$ cat config.mk
export PLATFORM = ihp-sg13g2
export DESIGN_NAME = gmii_udp_frame_gen
export DESIGN_NICKNAME = d
export VERILOG_FILES = /design/src/rtl/gmii_udp_frame_gen.sv
export SDC_FILE = /design/constraint.sdc
export NUM_CORES = 1
export LEC_CHECK = 0
export BUFFER_PORTS_ARGS = -buffer_cell sg13g2_buf_2
export CORE_MARGIN = 20
export CORE_UTILIZATION = 57
export DETAILED_ROUTE_END_ITERATION = 16
export GPL_TIMING_DRIVEN = 0
export PLACE_DENSITY = 0.77
export SLEW_MARGIN = 30
export SYNTH_ARGS = -nofsm -noshare
export SYNTH_HDL_FRONTEND = slang
export SYNTH_SLANG_ARGS = --single-unit
$ cat constraint.sdc
create_clock -name rgmii_clk -period 2.6 [get_ports rgmii_clk]
set_input_delay 0.39 -clock rgmii_clk [delete_from_list [all_inputs] [get_ports rgmii_clk]]
set_output_delay 0.39 -clock rgmii_clk [all_outputs]
set_load 0.005 [all_outputs]
$ cat src/rtl/gmii_udp_frame_gen.sv
// GMII-side UDP/IPv4 frame generator. Emits preamble, SFD, headers, a patterned payload, pad and FCS
// one byte per clock, and supports bursts, continuous mode and a configurable inter-frame gap.
module gmii_udp_frame_gen #(
    parameter logic [47:0] SRC_MAC     = 48'h11_11_11_11_11_11,
    parameter logic [47:0] DEST_MAC    = 48'hFF_FF_FF_FF_FF_FF,
    parameter logic [31:0] SRC_IP      = 32'hC0_A8_01_69,
    parameter logic [31:0] DEST_IP     = 32'hC0_A8_01_6E,
    parameter logic [15:0] SRC_PORT    = 16'h8080,
    parameter logic [15:0] DEST_PORT   = 16'h8080,
    parameter int          MAX_PAYLOAD = 1472,
    parameter int          IFG_CYCLES  = 12
) (
    input  logic        rgmii_clk,
    input  logic        rst,
    input  logic        start,
    input  logic        stop,
    input  logic [7:0]  num_frames,
    input  logic [15:0] payload_len,
    input  logic [7:0]  seed,
    output logic        gmii_tx_en,
    output logic [7:0]  gmii_txd,
    output logic        busy,
    output logic        done,
    output logic [31:0] frames_sent
);

    localparam logic [15:0] MAX_LEN  = 16'(MAX_PAYLOAD);
    localparam logic [15:0] IFG_LAST = 16'(IFG_CYCLES - 1);

    typedef enum logic [3:0] {
        S_IDLE, S_CALC, S_PRE, S_SFD, S_ETH, S_IP, S_UDP,
        S_PAY, S_PAD, S_FCS, S_IFG, S_DONE
    } state_t;

    state_t      state, next_state;
    logic [15:0] cnt;
    logic [15:0] pay_len;
    logic [7:0]  seed_l;
    logic [7:0]  nframes_l;
    logic [7:0]  frame_cnt;
    logic        stop_pending;
    logic [15:0] ident;
    logic [15:0] csum;
    logic [31:0] crc;

    logic [15:0]  pad_len, tot_len, udp_len;
    logic [31:0]  csum_sum, csum_fold1, csum_fold2;
    logic [111:0] eth_hdr, eth_sh;
    logic [159:0] ip_hdr, ip_sh;
    logic [63:0]  udp_hdr, udp_sh;
    logic [31:0]  fcs_sh;
    logic [7:0]   tx_byte;
    logic         tx_active, crc_en, burst_over, last_fcs;

    function automatic logic [31:0] crc32_byte(input logic [31:0] crc_in, input logic [7:0] data);
        logic [31:0] c;
        c = crc_in ^ {24'h0, data};
        for (int k = 0; k < 8; k++)
            c = c[0] ? ((c >> 1) ^ 32'hEDB8_8320) : (c >> 1);
        return c;
    endfunction

    assign pad_len    = (pay_len < 16'd18) ? (16'd18 - pay_len) : 16'd0;
    assign tot_len    = pay_len + 16'd28;
    assign udp_len    = pay_len + 16'd8;
    assign burst_over = stop_pending || ((nframes_l != 8'd0) && (frame_cnt == nframes_l));
    assign last_fcs   = (state == S_FCS) && (cnt == 16'd3);
    assign tx_active  = (state inside {S_PRE, S_SFD, S_ETH, S_IP, S_UDP, S_PAY, S_PAD, S_FCS});
    assign crc_en     = (state inside {S_ETH, S_IP, S_UDP, S_PAY, S_PAD});

    // Header checksum with the checksum field as zero; two folds absorb every end-around carry.
    always_comb begin
        csum_sum   = 32'h4500 + 32'(tot_len) + 32'(ident) + 32'h4000 + 32'h4011
                   + 32'(SRC_IP[31:16]) + 32'(SRC_IP[15:0])
                   + 32'(DEST_IP[31:16]) + 32'(DEST_IP[15:0]);
        csum_fold1 = {16'h0, csum_sum[15:0]} + {16'h0, csum_sum[31:16]};
        csum_fold2 = {16'h0, csum_fold1[15:0]} + {16'h0, csum_fold1[31:16]};
    end

    always_comb begin
        // NOTE: every signal driven here gets a default first, so no path can infer a latch.
        next_state = state;
        case (state)
            S_IDLE: if (start) next_state = S_CALC;
            S_CALC: next_state = S_PRE;
            S_PRE:  if (cnt == 16'd6) next_state = S_SFD;
            S_SFD:  next_state = S_ETH;
            S_ETH:  if (cnt == 16'd13) next_state = S_IP;
            S_IP:   if (cnt == 16'd19) next_state = S_UDP;
            S_UDP:
                if (cnt == 16'd7)
                    next_state = (pay_len != 16'd0) ? S_PAY : ((pad_len != 16'd0) ? S_PAD : S_FCS);
            S_PAY:
                if (cnt == pay_len - 16'd1)
                    next_state = (pad_len != 16'd0) ? S_PAD : S_FCS;
            S_PAD:  if (cnt == pad_len - 16'd1) next_state = S_FCS;
            S_FCS:  if (cnt == 16'd3) next_state = S_IFG;
            S_IFG:  if (cnt == IFG_LAST) next_state = burst_over ? S_DONE : S_CALC;
            S_DONE: next_state = S_IDLE;
            default: next_state = S_IDLE;
        endcase
    end

    always_comb begin
        eth_hdr = {DEST_MAC, SRC_MAC, 16'h0800};
        ip_hdr  = {16'h4500, tot_len, ident, 16'h4000, 8'h40, 8'h11, csum, SRC_IP, DEST_IP};
        udp_hdr = {SRC_PORT, DEST_PORT, udp_len, 16'h0000};
        eth_sh  = eth_hdr << {cnt[3:0], 3'b000};
        ip_sh   = ip_hdr << {cnt[4:0], 3'b000};
        udp_sh  = udp_hdr << {cnt[2:0], 3'b000};
        fcs_sh  = ~crc >> {cnt[1:0], 3'b000};
        tx_byte = 8'h00;
        case (state)
            S_PRE:   tx_byte = 8'h55;
            S_SFD:   tx_byte = 8'hD5;
            S_ETH:   tx_byte = eth_sh[111:104];
            S_IP:    tx_byte = ip_sh[159:152];
            S_UDP:   tx_byte = udp_sh[63:56];
            S_PAY:   tx_byte = seed_l + cnt[7:0];
            S_FCS:   tx_byte = fcs_sh[7:0];
            default: tx_byte = 8'h00;
        endcase
    end

    always_ff @(posedge rgmii_clk) begin
        // NOTE: state registers use non-blocking assignments so every flop samples pre-edge values.
        if (rst) begin
            state <= S_IDLE;
            cnt   <= 16'd0;
        end else begin
            state <= next_state;
            cnt   <= (next_state != state) ? 16'd0 : cnt + 16'd1;
        end
    end

    // Outputs are registered from the current state, so the wire lags the FSM by one cycle.
    always_ff @(posedge rgmii_clk) begin
        if (rst) begin
            gmii_tx_en   <= 1'b0;
            gmii_txd     <= 8'h00;
            busy         <= 1'b0;
            done         <= 1'b0;
            frames_sent  <= 32'd0;
            pay_len      <= 16'd0;
            seed_l       <= 8'h00;
            nframes_l    <= 8'd0;
            frame_cnt    <= 8'd0;
            stop_pending <= 1'b0;
            ident        <= 16'd0;
            csum         <= 16'd0;
            crc          <= 32'hFFFF_FFFF;
        end else begin
            gmii_tx_en <= tx_active;
            gmii_txd   <= tx_byte;
            done       <= (state == S_DONE);

            if (state == S_IDLE) begin
                stop_pending <= 1'b0;
                if (start) begin
                    pay_len   <= (payload_len > MAX_LEN) ? MAX_LEN : payload_len;
                    seed_l    <= seed;
                    nframes_l <= num_frames;
                    frame_cnt <= 8'd0;
                    busy      <= 1'b1;
                end
            end else if (stop) begin
                stop_pending <= 1'b1;
            end

            if (state == S_CALC) begin
                csum <= ~csum_fold2[15:0];
                crc  <= 32'hFFFF_FFFF;
            end else if (crc_en) begin
                crc <= crc32_byte(crc, tx_byte);
            end

            if (last_fcs) begin
                frames_sent <= frames_sent + 32'd1;
                ident       <= ident + 16'd1;
                frame_cnt   <= frame_cnt + 8'd1;
            end

            if (state == S_DONE) busy <= 1'b0;
        end
    end

endmodule

==> results of run 1 <==
per-layer routing:
| layer | vias to the layer above | global-route usage | routed length [um] |
|---|---|---|---|
| Metal5 | - | 0.00342 | 661 |
| Metal4 | 60 | 0.0190 | 7470 |
| Metal3 | 1008 | 0.213 | 25400 |
| Metal2 | 5913 | 0.318 | 26500 |
| Metal1 | 6102 | - | - |
power breakdown:
group	total, mW	internal [mW]	switching [mW]
Clock	2.71	1.83	0.885
Combinational	1.43	0.637	0.797
Sequential	3.49	3.44	0.0460
final cells by class:
class,instances,area [sq um],share of cell area
flip-flops and latches,163,8000,0.288
clock buffers,49,1500,0.0541
repair buffers,323,3230,0.116
inverters,46,261,0.00940
plain buffers,122,1380,0.0497
clock inverters,3,16.3,0.000587
tie cells,163,1180,0.0426
multi-input cells,1159,12200,0.440
metrics by stage:
stage,setup TNS [ns],utilization,worst slack (ns)
3_5_place_dp,-52.25,0.653,-1.19
6_report,-0.375,0.760,-0.0874
5_1_grt,-3.96,0.760,-0.244
2_1_floorplan,0,-,0.313
3_3_place_gp,-8.32,0.638,-0.370
4_1_cts,0,0.725,0.00296
how the worst max path moves through the flow:
stage / from / end / slack [ns] / cells after the start
final: pay_len[5] / crc[23] / -0.09 / 17
after global routing: pay_len[5] / crc[23] / -0.24 / 17
after CTS: pay_len[9] / csum[15] / 0.003 / 16
after detailed placement: cnt[1] / cnt[11] / -1.19 / 22
after global placement: cnt[0] / crc[22] / -0.37 / 13
after floorplan: pay_len[6] / crc[19] / 0.31 / 14
cell usage in the layout (no fill, tap or decap), types with 61 or more instances in the layout:
cell type  Yosys  routed
buf_1         77     241
nor2_1       202     187
tiehi          1     163
dfrbpq_1     163     157
xnor2_1      151     151
nand2_1      154     150
buf_2         30     137
o21ai_1      119     119
a21oi_1       88      85
xor2_1        66      66
buf_8          3      63
nand3_1       61      61
critical path: stages (launching register included):
cell and delay (ns):
dfrbpq_1 0.18, buf_2 0.13, buf_4 0.13, buf_2 0.12, buf_2 0.13, buf_4 0.15, nand3_1 0.11, xnor2_1 0.15
nand2_1 0.09, nand4_1 0.16, a21oi_2 0.12, xnor2_1 0.15, xnor2_1 0.18, buf_1 0.15, xnor2_1 0.17, xnor2_1 0.17
xnor2_1 0.11, o21ai_1 0.13
cells in the mapped netlist (all sizes together):
master    n  area, sq um
mux4      8          305
and3     10          127
and4      3         43.5
and2     28          254
a22oi    38          412
a21oi    90          827
inv      46          252
mux2     10          181
xnor2   151         2190
nand4    32          348
o21ai   119         1080
a21o     16          205
tiehi     1         7.26
nand2b   18          163
nor2    204         1490
nand3    61          553
or2      20          181
nand3b    9          114
nor2b    20          181
nand2   154         1120
or4       2         29.0
buf     131         1210
nor3     44          421
dfrbpq  163         7990
nor4     27          403
xor2     66          958
a221oi   18          261
or3      11          140
cell families (layout without fill, tap and decap cells):
logic type | after synthesis | in the layout
AO/OA/AOI/OAI | 281 | 281
XOR/XNOR | 217 | 217
buffers and inverters | 177 | 543
flip-flops | 163 | 163
multiplexers | 18 | 18
other | 1 | 163
AND/OR/NAND/NOR | 643 | 643
flip-flops by register name, summed over array words and instances, names as in the netlist, 4 cells and up:
signal	flops
cnt	16
crc	32
csum	16
frame_cnt	8
frames_sent	32
gmii_txd	8
ident	16
nframes_l	8
pay_len	11
seed_l	8
state	4
what timing repair did:
item	CTS	global route
pin swaps	54	82
endpoints found under the setup margin	88	62
endpoints found under the hold margin	0	0
setup buffers	94	79
resized for setup	73	122
==> impl_metrics.yaml, run 1 <==
layout:
  drive_above_1_share: 0.161
  syn2layout_area_growth_pct: 29.7
  fill_cells: 1572
  final_cells: 2028
  fin_nets: 2063
  antenna_cells: 0
  final_cell_area_sq_mm: 0.0278
sta:
  worst_slew_pin_slew_ns: 0.333
  setup_viol: 12
  finClkSkew_ns: 0.0167
  drv_fanout: 1
  relSlewSlack: 0.867
  holdWs_ns: 0.180
  finalWorstSetupSlack_ns: -0.0874
  grt_setup_unrepaired: "true"
  hold_violations: 0
  fin_crit_ns: 2.69
  drv_slew: 0
  clock.fmax_mhz: 372
  finalCritPeriodShare: 1.03
yosys:
  ys_seq_area_frac: 0.372
  synth_comb_area_leader: "simple AND/OR/NAND/NOR gates"
  synth_compound_area_frac: 0.130
  synth_xor_area_frac: 0.147
  yosys.area_share.simple: 0.260
  syn-cell-area_sq_mm: 0.0214
  ys_ff_latch: 163
  syn-instance-count: 1500
  ys_types: 38
  synth.area.mux_share: 0.0227
  yosysWarnings: 1
  synth.avg_cell_area_sq_um: 14.3
floorplanning:
  n_tap_cell: 0
  die_h_um: 234
  rows: 50
  core_sq_mm: 0.0366
  start_util: 0.586
  boundaryPins: 79
  die_area_sq_mm: 0.0547
  fp.dieW_um: 234
worst_hold_path:
  min_to: "seed_l[5]"
  hold_path.class: "input pin to register"
  min_from: "seed[5]"
  whs_path_depth: 3
detailed_routing:
  drtIter0Drc: 1163
  vias: 13083
  wl_um: 60100
  post_drt_wl_per_cell_um: 29.6
  vias_per_cell: 6.45
  drc: 0
  drt_pre_antenna_iters: 5
  ant_nets: 0
status:
  outcome: "finished, violations left"
  violations: "max-fanout violations, negative setup slack"
cts:
  cts_tree: "built"
  hold_buffers: 0
  clk_pin_slew_ns: 0.03
  cts_buffers: 49
  cts.sinks: 163
  clock_latency_ns: 0.38
  cts_htree_levels: 5
  clk_path_buf_depth: 3
  clockRootBuffer: "buf_8"
pwr:
  total_power_mw: 7.64
  irDropWorstVdd_mv: 7.49
  leakage_nw: 755
  power-per-cell-area_mw_per_mm2: 275
worst_setup_path:
  cp.required_ns: 2.83
  worstReg2RegStart: "pay_len[5]"
  path_class: "register to register"
  end_kind: "register"
  critPathLaunchType: "register"
  worst_r2r_path_depth: 17
  worst-path-max-fanout: 8
  rrSetupSlack_ns: -0.09
  crit_arrival_ns: 2.92
  r2r-end: "crc[23]"
grt:
  grt_max_degree: 17
  track_usage: 0.135
  grt_pass1_vias: 12175
  grt_overflow_total: 0
  antenna_found_initial: 0
  grt_pass1_wl_um: 85600
placed_design:
  dpl_cell_area_sq_mm: 0.0239
  place.gp.congestion: 0.590
  io_buffers: 77
  hpwl_um: 42000
  place_inst: 1818
flow_run:
  cap_violations: 0
Power figures use the tool's default switching activity.
==> run 2: changes to the inputs <==
==> constraint.sdc (replaced) <==
create_clock -name rgmii_clk -period 3.3 [get_ports rgmii_clk]
set_input_delay 0.495 -clock rgmii_clk [delete_from_list [all_inputs] [get_ports rgmii_clk]]
set_output_delay 0.495 -clock rgmii_clk [all_outputs]
set_load 0.005 [all_outputs]
==> run 2 against run 1 <==
Against the previous run: the flow finishes with violations (max-fanout violations); sequential share of layout area up 2.3 points; die area unchanged; first-iteration DRC count down 27%; sequential power down 21%; via count down 8.8%; global-route usage down 0.63 points; sequential cell count unchanged; core utilization down 5.8 points; critical path depth down 1; largest cell class unchanged; highest routed layer unchanged.
==> impl_metrics.yaml, run 2 (synthesis results as in run 1) <==
status:
  outcome: "finished, violations left"
  violations: "max-fanout violations"
floorplanning:
  die_area_sq_mm: 0.0547
  start_util: 0.586
  rows: 50
  fp.dieW_um: 234
  die_h_um: 234
  n_tap_cell: 0
  boundaryPins: 79
  core_sq_mm: 0.0366
detailed_routing:
  drtIter0Drc: 851
  vias_per_cell: 6.30
  drt_pre_antenna_iters: 5
  route.layer.metal2.wl_um: 24500
  wl_metal4_um: 4780
  wl_um: 53600
  drc: 0
  metal3_length_um: 24000
  vias: 11938
  ant_nets: 0
  post_drt_wl_per_cell_um: 28.3
grt:
  grt_max_degree: 17
  grt_pass1_wl_um: 81600
  grt_pass1_vias: 11739
  grt_overflow_total: 0
  antenna_found_initial: 0
  track_usage: 0.129
worst_setup_path:
  crit_arrival_ns: 3.42
  cp.required_ns: 3.54
  worst-path-max-fanout: 8
  path_class: "register to register"
  end_kind: "register"
  critPathLaunchType: "register"
layout:
  drive_above_1_share: 0.114
  syn2layout_area_growth_pct: 19.8
  top_regs: "crc (32), frames_sent (32)"
  fin_util: 0.702
  final_cell_mix: "nor2_1, buf_1, dfrbpq_1, tiehi, nand2_1"
  final_cell_area_sq_mm: 0.0257
  final_common_cell: "nor2_1"
  fin_nets: 1931
  antenna_cells: 0
  final_cells: 1896
sta:
  clock.fmax_mhz: 314
  hold_violations: 0
  drv_fanout: 1
  relSlewSlack: 0.817
  worst_slew_pin_slew_ns: 0.458
  setup_viol: 0
  finalSetupTns_ns: 0
  finalCritPeriodShare: 0.964
  finClkSkew_ns: 0.0274
  drv_slew: 0
  fin_crit_ns: 3.18
  holdWs_ns: 0.276
worst_hold_path:
  hold_path.class: "input pin to register"
cts:
  clk_pin_slew_ns: 0.03
  clockRootBuffer: "buf_8"
  cts_buffers: 49
  clock_latency_ns: 0.39
  cts_htree_levels: 5
  cts_tree: "built"
  clk_path_buf_depth: 3
  cts.sinks: 163
pwr:
  power-per-cell-area_mw_per_mm2: 225
  irDropWorstVdd_mv: 9.25
  leakage_nw: 822
placed_design:
  hpwl_um: 42000
  place.gp.congestion: 0.590
  io_buffers: 77
  dpl_cell_area_sq_mm: 0.0239
  place_inst: 1818
flow_run:
  cap_violations: 0
-- run 2: changes by cell type in the layout (fill, tap and decap cells not counted), moves of 7 or more --
| cell | change |
|---|---|
| nor2_1 | +15 |
| buf_2 | -23 |
| buf_1 | -71 |
| buf_8 | -26 |
| nor2_2 | -15 |
| nor3_2 | -7 |
| buf_16 | -12 |
| nor3_1 | +7 |
-- run 2: area by class of cell --
cell class | count | area, sq um
plain buffers | 131 | 1210
clock buffers | 49 | 1500
clock inverters | 3 | 16.3
fillers | 1786 | 10900
inverters | 46 | 252
multi-input cells | 1159 | 12000
flip-flops and latches | 163 | 7990
tie cells | 163 | 1180
repair buffers | 182 | 1510
-- run 2: worst paths after layout --
kind              slack (ns)        end     from  cells after the start
setup / recovery        0.12    crc[23]   cnt[0]                     16
hold reg to reg         0.30    csum[1]  csum[1]                      2
hold / removal          0.28  seed_l[5]  seed[5]                      3
setup reg to reg        0.12    crc[23]   cnt[0]                     16
-- run 2: timing repair --
item | in CTS | in global routing
resized for setup | 6 | 7
hold buffers | 0 | 0
setup endpoints to repair | 38 | 31
pin swaps | 8 | 8
setup buffers | 10 | 16
-- run 2: metrics by stage --
step                total power [mW]  setup WS [ns]
floorplan                       3.36           1.01
global placement                3.55          0.330
detailed placement              3.60         -0.494
CTS                             5.75        0.00318
global route                    5.96       -0.00261
finish                          5.78          0.119
-- run 2: layer usage --
metal   share of wire  track usage
Metal2           0.46        0.301
Metal3           0.45        0.211
Metal4          0.089       0.0145
Metal5         0.0054            0
-- run 2: worst max-delay path, cell delays in order (launching register included) --
cell	delay, ns
dfrbpq_1	0.20
buf_8	0.09
buf_2	0.08
buf_1	0.30
buf_4	0.23
buf_2	0.21
buf_1	0.16
buf_1	0.21
nor4_1	0.11
nor4_2	0.29
xnor2_1	0.21
buf_1	0.16
xnor2_1	0.25
xnor2_1	0.16
xnor2_1	0.16
xnor2_1	0.11
o21ai_1	0.10
-- run 2: power by group --
part | switching, mW | internal, mW
logic | 0.542 | 0.364
registers | 0.0334 | 2.71
clock network | 0.690 | 1.44
total | 1.26 | 4.52
